## config.mk

```make
export PLATFORM = ihp-sg13g2
export DESIGN_NAME = positron_argmax_sink
export DESIGN_NICKNAME = d
export VERILOG_FILES = /design/src/rtl/positron_argmax_sink_pkg.sv /design/src/rtl/positron_argmax_sink_posit_max_tracker.sv /design/src/rtl/positron_argmax_sink.sv
export SDC_FILE = /design/constraint.sdc
export NUM_CORES = 1
export LEC_CHECK = 0
export ABC_CLOCK_PERIOD_IN_PS = 1200
export BUFFER_PORTS_ARGS = -buffer_cell sg13g2_buf_4
export CELL_PAD_IN_SITES_DETAIL_PLACEMENT = 2
export CELL_PAD_IN_SITES_GLOBAL_PLACEMENT = 2
export CORE_MARGIN = 22
export CORE_UTILIZATION = 37
export DETAILED_ROUTE_END_ITERATION = 12
export GPL_TIMING_DRIVEN = 0
export PLACE_DENSITY_LB_ADDON = 0.1
export SYNTH_ARGS = -nofsm -noshare
export SYNTH_HDL_FRONTEND = slang
export SYNTH_SLANG_ARGS = --single-unit
```

## constraint.sdc

```tcl
create_clock -name clk -period 1.2 [get_ports clk]
set_input_delay 0.12 -clock clk [delete_from_list [all_inputs] [get_ports clk]]
set_output_delay 0.12 -clock clk [all_outputs]
set_load 0.05 [all_outputs]
```

## src/rtl/positron_argmax_sink_pkg.sv

```systemverilog
// Shared types and helpers for the positron argmax sink.
package positron_argmax_sink_pkg;

  // Widest posit the signed compare helper handles.
  localparam int unsigned PositMaxW = 32;

  typedef enum logic {
    StCollect,
    StEmit
  } state_e;

  // Posits order like two's-complement integers; NaR is the most negative code.
  function automatic logic posit_gt(input logic signed [PositMaxW-1:0] a,
                                    input logic signed [PositMaxW-1:0] b);
    return a > b;
  endfunction

  // NaR bit pattern (1 followed by zeros) for a posit of the given width.
  function automatic logic [PositMaxW-1:0] posit_nar(input int unsigned width);
    return PositMaxW'(1) << (width - 1);
  endfunction

endpackage

```

## src/rtl/positron_argmax_sink_posit_max_tracker.sv

```systemverilog
// Running maximum / argmax of one frame of posit scores, plus the beat counter.
// max_o/idx_o already include the beat presented this cycle, so the caller can
// latch the final result on the closing beat itself.
module posit_max_tracker
  import positron_argmax_sink_pkg::*;
#(
  parameter int unsigned POSIT_WIDTH = 4,
  parameter int unsigned IDX_WIDTH   = 4
) (
  input  logic                   clk,
  input  logic                   rst,
  input  logic                   load_first_i,
  input  logic                   en_i,
  input  logic                   clr_i,
  input  logic [POSIT_WIDTH-1:0] posit_i,
  input  logic [IDX_WIDTH-1:0]   idx_i,
  output logic [POSIT_WIDTH-1:0] max_o,
  output logic [IDX_WIDTH-1:0]   idx_o,
  output logic [IDX_WIDTH-1:0]   cnt_o
);

  logic [POSIT_WIDTH-1:0] max_q, max_d;
  logic [IDX_WIDTH-1:0]   idx_q, idx_d;
  logic [IDX_WIDTH-1:0]   cnt_q, cnt_d;

  logic signed [PositMaxW-1:0] cand_sx, max_sx;

  assign cand_sx = PositMaxW'($signed(posit_i));
  assign max_sx  = PositMaxW'($signed(max_q));

  // Next max/idx: first beat loads, later beats replace only on strict greater.
  always_comb begin
    max_d = max_q;
    idx_d = idx_q;
    cnt_d = cnt_q;
    if (en_i) begin
      if (load_first_i || posit_gt(cand_sx, max_sx)) begin
        max_d = posit_i;
        idx_d = idx_i;
      end
      cnt_d = clr_i ? '0 : cnt_q + IDX_WIDTH'(1);
    end
  end

  // Tracker state registers.
  always_ff @(posedge clk) begin
    if (rst) begin
      max_q <= '0;
      idx_q <= '0;
      cnt_q <= '0;
    end else begin
      max_q <= max_d;
      idx_q <= idx_d;
      cnt_q <= cnt_d;
    end
  end

  assign max_o = max_d;
  assign idx_o = idx_d;
  assign cnt_o = cnt_q;

endmodule

```

## src/rtl/positron_argmax_sink.sv

```systemverilog
// Frame sink: argmax over each eow-delimited score frame, result sent as an
// AXI-stream beat {max_posit, class_idx} with a frame-length error in tuser.
module positron_argmax_sink
  import positron_argmax_sink_pkg::*;
#(
  parameter int unsigned POSIT_WIDTH = 4,
  parameter int unsigned POSIT_ES    = 0,
  parameter int unsigned NB_CLASSES  = 10,
  parameter int unsigned NB_IMAGES   = 2,
  parameter int unsigned IDX_WIDTH   = $clog2(NB_CLASSES)
) (
  input  logic                             clk,
  input  logic                             rst,
  output logic                             rtr_o,
  input  logic                             rts_i,
  input  logic                             eow_i,
  input  logic [POSIT_WIDTH-1:0]           posit_i,
  output logic                             m_axis_tvalid,
  input  logic                             m_axis_tready,
  output logic [POSIT_WIDTH+IDX_WIDTH-1:0] m_axis_tdata,
  output logic                             m_axis_tuser,
  output logic                             m_axis_tlast
);

  localparam int unsigned ImgW = (NB_IMAGES > 1) ? $clog2(NB_IMAGES) : 1;
  localparam int unsigned DW   = POSIT_WIDTH + IDX_WIDTH;

  // ES does not affect ordering; only sanity-checked here.
  if (NB_CLASSES < 2 || POSIT_ES >= POSIT_WIDTH || POSIT_WIDTH > PositMaxW) begin : g_param_err
    $error("positron_argmax_sink: unsupported parameter combination");
  end

  state_e            state_q, state_d;
  logic [ImgW-1:0]   img_q, img_d;
  logic              rtr_q, tvalid_q;
  logic [DW-1:0]     tdata_q, tdata_d;
  logic              tuser_q, tuser_d;
  logic              tlast_q, tlast_d;

  logic                   accept, last_beat, close;
  logic [POSIT_WIDTH-1:0] trk_max;
  logic [IDX_WIDTH-1:0]   trk_idx, trk_cnt;

  assign accept    = rts_i && rtr_q;
  assign last_beat = (trk_cnt == IDX_WIDTH'(NB_CLASSES - 1));
  assign close     = accept && (eow_i || last_beat);

  posit_max_tracker #(
    .POSIT_WIDTH(POSIT_WIDTH),
    .IDX_WIDTH  (IDX_WIDTH)
  ) u_tracker (
    .clk         (clk),
    .rst         (rst),
    .load_first_i(trk_cnt == '0),
    .en_i        (accept),
    .clr_i       (close),
    .posit_i     (posit_i),
    .idx_i       (trk_cnt),
    .max_o       (trk_max),
    .idx_o       (trk_idx),
    .cnt_o       (trk_cnt)
  );

  // Next state, result latch on frame close, image counter on handshake.
  always_comb begin
    state_d = state_q;
    img_d   = img_q;
    tdata_d = tdata_q;
    tuser_d = tuser_q;
    tlast_d = tlast_q;
    unique case (state_q)
      StCollect: begin
        if (close) begin
          state_d = StEmit;
          tdata_d = {trk_max, trk_idx};
          // Error when eow and the beat count disagree about the frame end.
          tuser_d = eow_i ^ last_beat;
          tlast_d = (img_q == ImgW'(NB_IMAGES - 1));
        end
      end
      StEmit: begin
        if (m_axis_tready) begin
          state_d = StCollect;
          img_d   = (img_q == ImgW'(NB_IMAGES - 1)) ? '0 : img_q + ImgW'(1);
        end
      end
      default: state_d = StCollect;
    endcase
  end

  // State and registered outputs; rtr/tvalid are decodes of the next state.
  always_ff @(posedge clk) begin
    if (rst) begin
      state_q  <= StCollect;
      img_q    <= '0;
      rtr_q    <= 1'b0;
      tvalid_q <= 1'b0;
      tdata_q  <= '0;
      tuser_q  <= 1'b0;
      tlast_q  <= 1'b0;
    end else begin
      state_q  <= state_d;
      img_q    <= img_d;
      rtr_q    <= (state_d == StCollect);
      tvalid_q <= (state_d == StEmit);
      tdata_q  <= tdata_d;
      tuser_q  <= tuser_d;
      tlast_q  <= tlast_d;
    end
  end

  assign rtr_o         = rtr_q;
  assign m_axis_tvalid = tvalid_q;
  assign m_axis_tdata  = tdata_q;
  assign m_axis_tuser  = tuser_q;
  assign m_axis_tlast  = tlast_q;

endmodule

```

==> impl_metrics.ini, run 1 <==
[status]
outcome = completed

[global_routing]
grt_max_degree = 9
grt_pass1_vias = 1656
grt_overflow = 0
track_usage_pct = 5.801
grt_pass1_wl_um = 11030
antenna_found_initial = 0

[clock_network]
insertion_delay_ns = 0.20
clkTransAtPathRegs_ns = 0.06
root_buffer = buf_4
clk_path_buf_depth = 2
htreeDepth = 2
cts_buffers = 5
cts_tree = built
cts_hold_buf = 0
cts.sinks = 25

[power_and_ir_drop]
power_switching_uw = 353.1
netSwitchingFraction_pct = 19.77
internal-power_mw = 1.432
total_power_mw = 1.786
pwr_density_cell_nw_per_um2 = 489.6
p_leak_nw = 230.2
seqPwrFrac_pct = 65.5
power_frac_comb_pct = 14.2
ir_drop_mv = 5.236
pwr-share-clk_pct = 20.3

[min_path]
hp-class = primary input to register

[route]
wl_um = 7102
wl_metal2_um = 4056
via_per_inst = 5.929
post-route-drc-count = 0
dr.pass1.iters = 4
drtAntennaViolNets = 0
metal3WireLength_um = 2964
drtIter0Drc = 96
routedWlPerCell_um = 27.96
via_count = 1506
wl_metal4_um = 81

[timing]
finalSetupViolCount = 0
drv_fanout = 0
maxSlewHeadroom_pct = 90.25
fmax_ghz = 0.8452
skew_ns = 0.01020
fin_ws_ns = 0.01678
fin_crit_sh_pct = 98.60
rsz0062_at_grt = true
slew_viol_final = 0
worst_pin_slew_ns = 0.2444
hold_violations = 0
period_needed_ns = 1.183

[logic_synthesis]
synth_area_um2 = 2723
synth_seq_cells = 25
synth_warnings = 1
syn-instance-count = 178
ys_seq_area_share_pct = 44.97
avgSynthCellArea_um2 = 15.30
synth.distinct_cells = 29

[floorplan]
die_w_um = 129.8
initial_core_util_pct = 38.33
tap_cells = 0
die_area_um2 = 16850
fp.dieH_um = 129.8
ioPinCount = 21
rows = 22
core_area_um2 = 7105

[final_layout]
fillers = 479
layout.nets = 262
final_common_cell = buf_4
multi_input_area_um2 = 1272
regArea_um2 = 1237
stdcell_count = 254
synthToLayoutAreaGrowth_pct = 33.91
antenna_cells = 0
drive_gt1_share_pct = 27.95
layout_common_cells = 30 x buf_4, 25 x tiehi, 23 x nand2_1

[worst_setup_path]
crit_path_end_kind = register
crit_type = register to register
required_ns = 1.27
startpoint_type = register
arrival_ns = 1.25
worstPathMaxFanout = 8

[placed_design]
port_buffers = 20
place_inst = 236
dp_slack_ns = -0.2183
gp_congestion = 0.4838
dp_hpwl_um = 5021

[job]
max_cap_violations = 0
-- sequential cells by signal, summed over array words and instances (netlist names) --
signal,flops
m_axis_tlast,1
m_axis_tdata,8
u_tracker.max_q,4
rtr_o,1
u_tracker.idx_q,4
u_tracker.cnt_o,4
m_axis_tvalid,1
m_axis_tuser,1
img_q,1
-- through the flow --
| step | hold slack, ns | TNS [ns] | util [%] | cell area (um2) |
|---|---|---|---|---|
| 4_1_cts | 0.05493 | 0 | 49.77 | 3536 |
| 2_1_floorplan | 0.1727 | 0 | - | 2899 |
| 3_5_place_dp | 0.2764 | -2.700 | 46.32 | 3291 |
| 6_report | 0.05535 | 0 | 51.33 | 3647 |
| 3_3_place_gp | 0.2743 | 0 | 44.89 | 3190 |
| 5_1_grt | 0.04877 | -0.3059 | 51.33 | 3647 |
-- power by group through the flow --
stage	Clock [mW]	Sequential [mW]	Combinational [mW]
floorplan	0	1.20	0.113
global placement	0	1.18	0.183
detailed placement	0	1.19	0.202
CTS	0.374	1.17	0.230
global route	0.395	1.17	0.274
finish	0.362	1.17	0.254
-- cells in the mapped netlist --
library cell | count | area share [%]
a21oi_1 | 11 | 3.7
nor4_1 | 8 | 3.2
or4_2 | 2 | 1.2
xor2_1 | 4 | 2.1
dfrbpq_1 | 25 | 45
nand2b_1 | 2 | 0.67
or3_1 | 5 | 2.3
nor2_2 | 1 | 0.40
nand2_1 | 24 | 6.4
buf_4 | 2 | 1.1
buf_2 | 5 | 1.7
nand2_2 | 1 | 0.40
or4_1 | 6 | 3.2
nand3_1 | 19 | 6.3
tiehi | 1 | 0.27
nand2b_2 | 1 | 0.53
o21ai_1 | 19 | 6.3
and2_1 | 1 | 0.33
a221oi_1 | 1 | 0.53
buf_1 | 6 | 1.6
xnor2_1 | 1 | 0.53
nand4_1 | 1 | 0.40
or3_2 | 4 | 2.1
nor2b_1 | 3 | 1.0
buf_8 | 4 | 3.5
nor3_1 | 2 | 0.67
and2_2 | 1 | 0.40
inv_1 | 9 | 1.8
nor2_1 | 9 | 2.4
-- metal layers --
metal | global-route usage (%) | up-vias | share of wire [%]
Metal1 | - | 759 | -
Metal5 | 0 | - | 0
Metal4 | 0 | 0 | 1.1
Metal3 | 8.784 | 21 | 42
Metal2 | 15.22 | 726 | 57
-- repair_timing --
item | in CTS | in global routing
resized for setup | 22 | 16
pin swaps | 7 | 12
setup buffers | 10 | 1
setup endpoints to repair | 24 | 20
-- worst max-delay path: stages, from the launching register on --
cell and delay, ns:
dfrbpq_2 0.20, and2_2 0.11, a21oi_2 0.06, or3_1 0.16, buf_2 0.09, buf_4 0.10
buf_8 0.08, buf_4 0.09, nand3_1 0.06, nand3_1 0.10
-- worst paths after layout --
| check | slack [ns] | start | end | cells after the start |
|---|---|---|---|---|
| setup / recovery | 0.02 | u_tracker.cnt_o[3]$_SDFFE_PP0P_ | m_axis_tdata[6]$_SDFFE_PP0P_ | 9 |
| hold / removal | 0.06 | rst | u_tracker.idx_q[2]$_SDFF_PP0_ | 2 |
| setup reg to reg | 0.02 | u_tracker.cnt_o[3]$_SDFFE_PP0P_ | m_axis_tdata[6]$_SDFFE_PP0P_ | 9 |
| hold reg to reg | 0.30 | m_axis_tuser$_SDFFE_PP0P_ | m_axis_tuser$_SDFFE_PP0P_ | 2 |
-- cell families after synthesis --
logic type,after synthesis,share of synthesized area (%)
flip-flops,25,44.97
AO/OA/AOI/OAI,31,10.53
buffers and inverters,26,9.594
XOR/XNOR,5,2.665
other,1,0.2665
AND/OR/NAND/NOR,90,31.98
-- area by class of cell --
| type | count | area share (%) |
|---|---|---|
| clock buffer | 5 | 1.990 |
| buffer | 16 | 5.622 |
| clock inverter | 3 | 0.4478 |
| timing repair buffer | 45 | 16.82 |
| tie | 25 | 4.975 |
| multi-input combinational | 126 | 34.88 |
| sequential | 25 | 33.93 |
| inverter | 9 | 1.343 |
No activity file was read; power rests on OpenSTA's default activity.
==> inputs of run 2 (changes only) <==
- CORE_UTILIZATION: 37 -> 39
- SYNTH_HIERARCHICAL: unset -> 1
==> run 2 against run 1 <==
Compared with the run above: the flow now finishes with violations (negative setup slack); non-clock buffer count down 24; via count down 26%; total power down 3.3%; clock skew down 0.0063 ns; critical path type unchanged.
==> impl_metrics.ini, run 2 <==
[route]
drtIter0Drc = 32
wl_metal2_um = 2950
via_count = 1117
post-route-drc-count = 0
drtAntennaViolNets = 0
via_per_inst = 5.422
metal3WireLength_um = 2158
wl_metal4_um = 6
dr.pass1.iters = 4
wl_um = 5115
routedWlPerCell_um = 24.83

[logic_synthesis]
synth_warnings = 4
synthTopCellsByCount = 33 x nor2b_1, 25 x dfrbpq_1, 20 x mux2_1, 8 x nand2b_1, 8 x nor2_1
synth.distinct_cells = 27
syn-instance-count = 145
post-synth-top-area-cell = dfrbpq_1
synth_area_um2 = 2627
netlist_top_cells_area = dfrbpq_1 47%, mux2_1 14%, nor2b_1 11%, mux2_2 4.6%, nand2b_1 2.8%
yosysMostFrequentCell = nor2b_1
synth_seq_cells = 25
synth_top_area_share_pct = 46.62
ys.flop_type = dfrbpq_1
ys_seq_area_share_pct = 46.62
avgSynthCellArea_um2 = 18.12

[timing]
fin_crit_sh_pct = 112.9
slew_viol_final = 0
worst_pin_slew_ns = 0.2052
fin_ws_ns = -0.1552
drv_fanout = 0
hold_violations = 0
skew_ns = 0.003878
period_needed_ns = 1.355
finalSetupViolCount = 8
fmax_ghz = 0.7379
rsz0062_at_grt = true
maxSlewHeadroom_pct = 91.82

[floorplan]
die_area_um2 = 15890
rows = 21
core_area_um2 = 6477
die_w_um = 126.1
ioPinCount = 21
initial_core_util_pct = 40.56
tap_cells = 0
fp.dieH_um = 126.1

[worst_setup_path]
startpoint_type = register
worstPathMaxFanout = 8
arrival_ns = 1.44
crit_type = register to register
required_ns = 1.28
crit_path_end_kind = register

[final_layout]
largest_reg_flops = 8
final_common_cell = nor2b_1
synthToLayoutAreaGrowth_pct = 26.52
layout.nets = 214
layout_common_cells = 27 x nor2b_1, 26 x buf_4, 25 x tiehi
stdcell_count = 206
multi_input_area_um2 = 1276
drive_gt1_share_pct = 27.67
regArea_um2 = 1234
antenna_cells = 0
fillers = 408

[clock_network]
cts_hold_buf = 0
insertion_delay_ns = 0.20
cts.sinks = 25
cts_buffers = 5
clk_path_buf_depth = 2
root_buffer = buf_4
cts_tree = built
clkTransAtPathRegs_ns = 0.05
htreeDepth = 2

[global_routing]
antenna_found_initial = 0
grt_pass1_wl_um = 8128
grt_max_degree = 9
grt_pass1_vias = 1226
track_usage_pct = 4.719
grt_overflow = 0

[placed_design]
place_inst = 194
gp_congestion = 0.4719
dp_hpwl_um = 3879
port_buffers = 20

[status]
outcome = complete, but fails checks
violations = negative setup slack

[power_and_ir_drop]
total_power_mw = 1.727
ir_drop_mv = 2.604
p_leak_nw = 212.2
pwr_density_cell_nw_per_um2 = 519.6

[min_path]
hp-class = primary input to register

[job]
max_cap_violations = 0
## run 2: cell types whose count changed in the layout (fill, tap and decap cells not counted), moves of 5 or more
cell and change:
nor2b_2 +6, inv_1 -5, or4_1 -6, nand2b_1 +6, nor2b_1 +26, o21ai_1 -14
mux2_1 +20, nand2_1 -18, mux2_2 +6, nor4_1 -8, nand3_1 -19, buf_1 -9
buf_2 -7
## run 2: through the flow
stage / setup TNS, ns / area [um2] / util (%) / hold slack [ns] / setup slack, ns
after floorplan: 0 / 2798 / - / 0.2065 / 0.04071
after global placement: -0.7013 / 3088 / 47.68 / 0.2926 / -0.09840
after detailed placement: -3.404 / 3132 / 48.35 / 0.2973 / -0.4400
after CTS: -1.613 / 3308 / 51.06 / 0.08054 / -0.1947
after global routing: -2.001 / 3324 / 51.32 / 0.07552 / -0.2331
final: -1.037 / 3324 / 51.32 / 0.08855 / -0.1552
## run 2: timing repair
action / CTS / global route
resized for setup: 11 / 8
setup endpoints to repair: 9 / 19
pin swaps: 2 / 2
setup buffers: 3 / 2
## run 2: logic make-up after synthesis
group | after synthesis | share of synthesized area [%]
DFF | 25 | 46.62
xor gates and xnor gates | 1 | 0.5525
buffers and inverters | 12 | 5.663
and+or+nand+nor | 66 | 23.00
AOI/OAI and AO/OA | 13 | 5.246
muxes | 26 | 18.37
other | 2 | 0.5525
## run 2: final timing paths
check / from / to / slack, ns / cells after the start
setup / recovery: u_tracker/max_q[1]$_SDFF_PP0_ / m_axis_tdata[2]$_SDFFE_PP0P_ / -0.16 / 9
hold / removal: eow_i / m_axis_tuser$_SDFFE_PP0P_ / 0.09 / 2
setup reg to reg: u_tracker/max_q[1]$_SDFF_PP0_ / m_axis_tdata[2]$_SDFFE_PP0P_ / -0.16 / 9
hold reg to reg: m_axis_tuser$_SDFFE_PP0P_ / m_axis_tuser$_SDFFE_PP0P_ / 0.32 / 2
## run 2: area by class of cell
class	count	area share (%)
clock buffers	5	2.183
inverters	5	0.8734
tie cells	25	5.459
clock inverters	3	0.4913
repair buffers	31	12.55
plain buffers	6	2.948
multi-input cells	106	38.37
flip-flops and latches	25	37.12
## run 2: worst max-delay path, stage by stage, from the launching register on
cell	delay [ns]
dfrbpq_2	0.20
nor2b_2	0.10
o21ai_1	0.08
a221oi_1	0.23
nor2b_2	0.10
buf_16	0.09
buf_16	0.08
mux2_1	0.14
nor2b_2	0.12
mux2_1	0.10
## run 2: routing by layer
layer / share of wire (%) / track usage (%)
Metal5: 0 / 0
Metal2: 58 / 12.25
Metal3: 42 / 7.251
Metal4: 0.12 / 0
## run 2: power breakdown
part	internal, mW	switching, mW
sequential	1.15	0.0127
clock	0.162	0.193
combinational	0.115	0.0934
total	1.43	0.299
==> inputs of run 3 (changes only) <==
- ABC_CLOCK_PERIOD_IN_PS: 1200 -> 1500
- clock period: 1.2 -> 1.5 ns (I/O delays scaled with it)
==> run 3 against run 2 <==
Compared with the run above: the run now ends clean; cell area fell by 2.5%; via count fell by 6.0%; total power fell by 21%; setup slack improved by 0.24 ns; sequential power fell by 20%; critical path depth rose by 1; combinational power fell by 26%; utilization fell by 1.3 points; first-iteration DRC count fell by 41%; hold slack improved by 0.048 ns; highest routed layer is now Metal3; critical path type unchanged; largest cell class unchanged; non-clock buffer count fell by 4.
==> impl_metrics.ini, run 3 (synthesized netlist as in run 2, its figures left out) <==
[status]
outcome = completed

[route]
wl_metal2_um = 2921
wl_metal4_um = 0
post-route-drc-count = 0
drtIter0Drc = 19
metal3WireLength_um = 1976
dr.pass1.iters = 3
routedWlPerCell_um = 24.25
drtAntennaViolNets = 0
wl_um = 4898
via_per_inst = 5.198
via_count = 1050

[final_layout]
design_area_um2 = 3241
stdcell_count = 202
drive_gt1_share_pct = 22.28
largest_reg_flops = 8
antenna_cells = 0
synthToLayoutAreaGrowth_pct = 23.34
layout.nets = 210
final_common_cell = nor2b_1
fillers = 424
layout_common_cells = 32 x nor2b_1, 26 x buf_4, 25 x tiehi
finish.utilization_pct = 50.03

[timing]
worst_pin_slew_ns = 0.2316
fmax_ghz = 0.7066
hold_violations = 0
finalSetupViolCount = 0
period_needed_ns = 1.415
fin_crit_sh_pct = 94.34
skew_ns = 0.003616
fin_ws_ns = 0.08487
slew_viol_final = 0
holdWs_ns = 0.1365
setup_tns_ns = 0
drv_fanout = 0
maxSlewHeadroom_pct = 90.76

[job]
max_cap_violations = 0

[global_routing]
antenna_found_initial = 0
grt_pass1_vias = 1226
grt_pass1_wl_um = 8143
track_usage_pct = 4.635
grt_max_degree = 9
grt_overflow = 0

[floorplan]
rows = 21
core_area_um2 = 6477
tap_cells = 0
die_area_um2 = 15890
fp.dieH_um = 126.1
die_w_um = 126.1
initial_core_util_pct = 40.56
ioPinCount = 21

[worst_setup_path]
worstPathMaxFanout = 8
critPathTopFamily = compound AO/OA/AOI/OAI gates
startpoint_type = register
crit_path_end_kind = register
max_stage_delay_ns = 0.21
cp_cell_sequence = nor2b_2, o21ai_1, a221oi_1, nor2b_2, buf_8, buf_16, buf_4, mux2_1, nor2b_1, mux2_1
crit_type = register to register
arrival_ns = 1.49
slowest_stage = a221oi_1
path_buf_inv = 3
required_ns = 1.58

[clock_network]
htreeDepth = 2
cts_hold_buf = 0
root_buffer = buf_4
clkTransAtPathRegs_ns = 0.05
insertion_delay_ns = 0.20
cts_buffers = 5
cts_tree = built
cts.sinks = 25
clk_path_buf_depth = 2

[power_and_ir_drop]
pwr_density_cell_nw_per_um2 = 421.2
ir_drop_mv = 3.498
total_power_mw = 1.365
p_leak_nw = 215.2

[placed_design]
port_buffers = 20
place_inst = 194
place_area_um2 = 3128
dp_hpwl_um = 3855
gp_congestion = 0.4695
dp_slack_ns = -0.07408

[min_path]
hp-class = primary input to register
[run 3: cell count changes in the layout (fill, tap and decap cells not counted), moves of 3 or more]
cell / change
nor2b_1: +5
dfrbpq_2: -4
dfrbpq_1: +4
nor2b_2: -5
buf_1: -3
[run 3: path summary, 6_finish.rpt]
| kind | start | slack, ns | endpoint | cells past startpoint |
|---|---|---|---|---|
| max reg2reg | u_tracker/max_q[1]$_SDFF_PP0_ | 0.08 | m_axis_tdata[7]$_SDFFE_PP0P_ | 10 |
| max | u_tracker/max_q[1]$_SDFF_PP0_ | 0.08 | m_axis_tdata[7]$_SDFFE_PP0P_ | 10 |
| min | eow_i | 0.14 | m_axis_tuser$_SDFFE_PP0P_ | 2 |
| min reg2reg | m_axis_tuser$_SDFFE_PP0P_ | 0.33 | m_axis_tuser$_SDFFE_PP0P_ | 2 |
[run 3: report_power, final]
| group | total (mW) | internal [mW] | switching [mW] |
|---|---|---|---|
| sequential | 0.929 | 0.919 | 0.0102 |
| clock | 0.281 | 0.129 | 0.151 |
| combinational | 0.155 | 0.0839 | 0.0711 |
| total | 1.36 | 1.13 | 0.233 |
[run 3: worst reg2reg max path, stage delays in order (launching register included)]
cell      delay [ns]
dfrbpq_2        0.20
nor2b_2         0.11
o21ai_1         0.08
a221oi_1        0.21
nor2b_2         0.07
buf_8           0.10
buf_16          0.08
buf_4           0.10
mux2_1          0.15
nor2b_1         0.10
mux2_1          0.11
[run 3: layout make-up]
type	instances	area (um2)	share of cell area, %
inverter	5	27.22	0.8399
buffer	7	121.6	3.751
sequential	25	1227	37.85
tie	25	181.4	5.599
multi-input combinational	106	1254	38.69
timing repair buffer	26	341.1	10.53
clock buffer	5	72.58	2.240
clock inverter	3	16.33	0.5039
[run 3: per-layer routing]
| metal | vias up | part of all wire, % | global-route usage, % |
|---|---|---|---|
| Metal4 | 0 | 0 | 0 |
| Metal2 | 456 | 60 | 12.49 |
| Metal1 | 594 | - | - |
| Metal3 | 0 | 40 | 6.778 |
| Metal5 | - | 0 | 0 |
[run 3: what timing repair did]
item | CTS | global route
pin swaps | 1 | 1
resized for setup | 2 | 3
endpoints found under the hold margin | 0 | 0
setup buffers | 0 | 0
endpoints found under the setup margin | 8 | 6
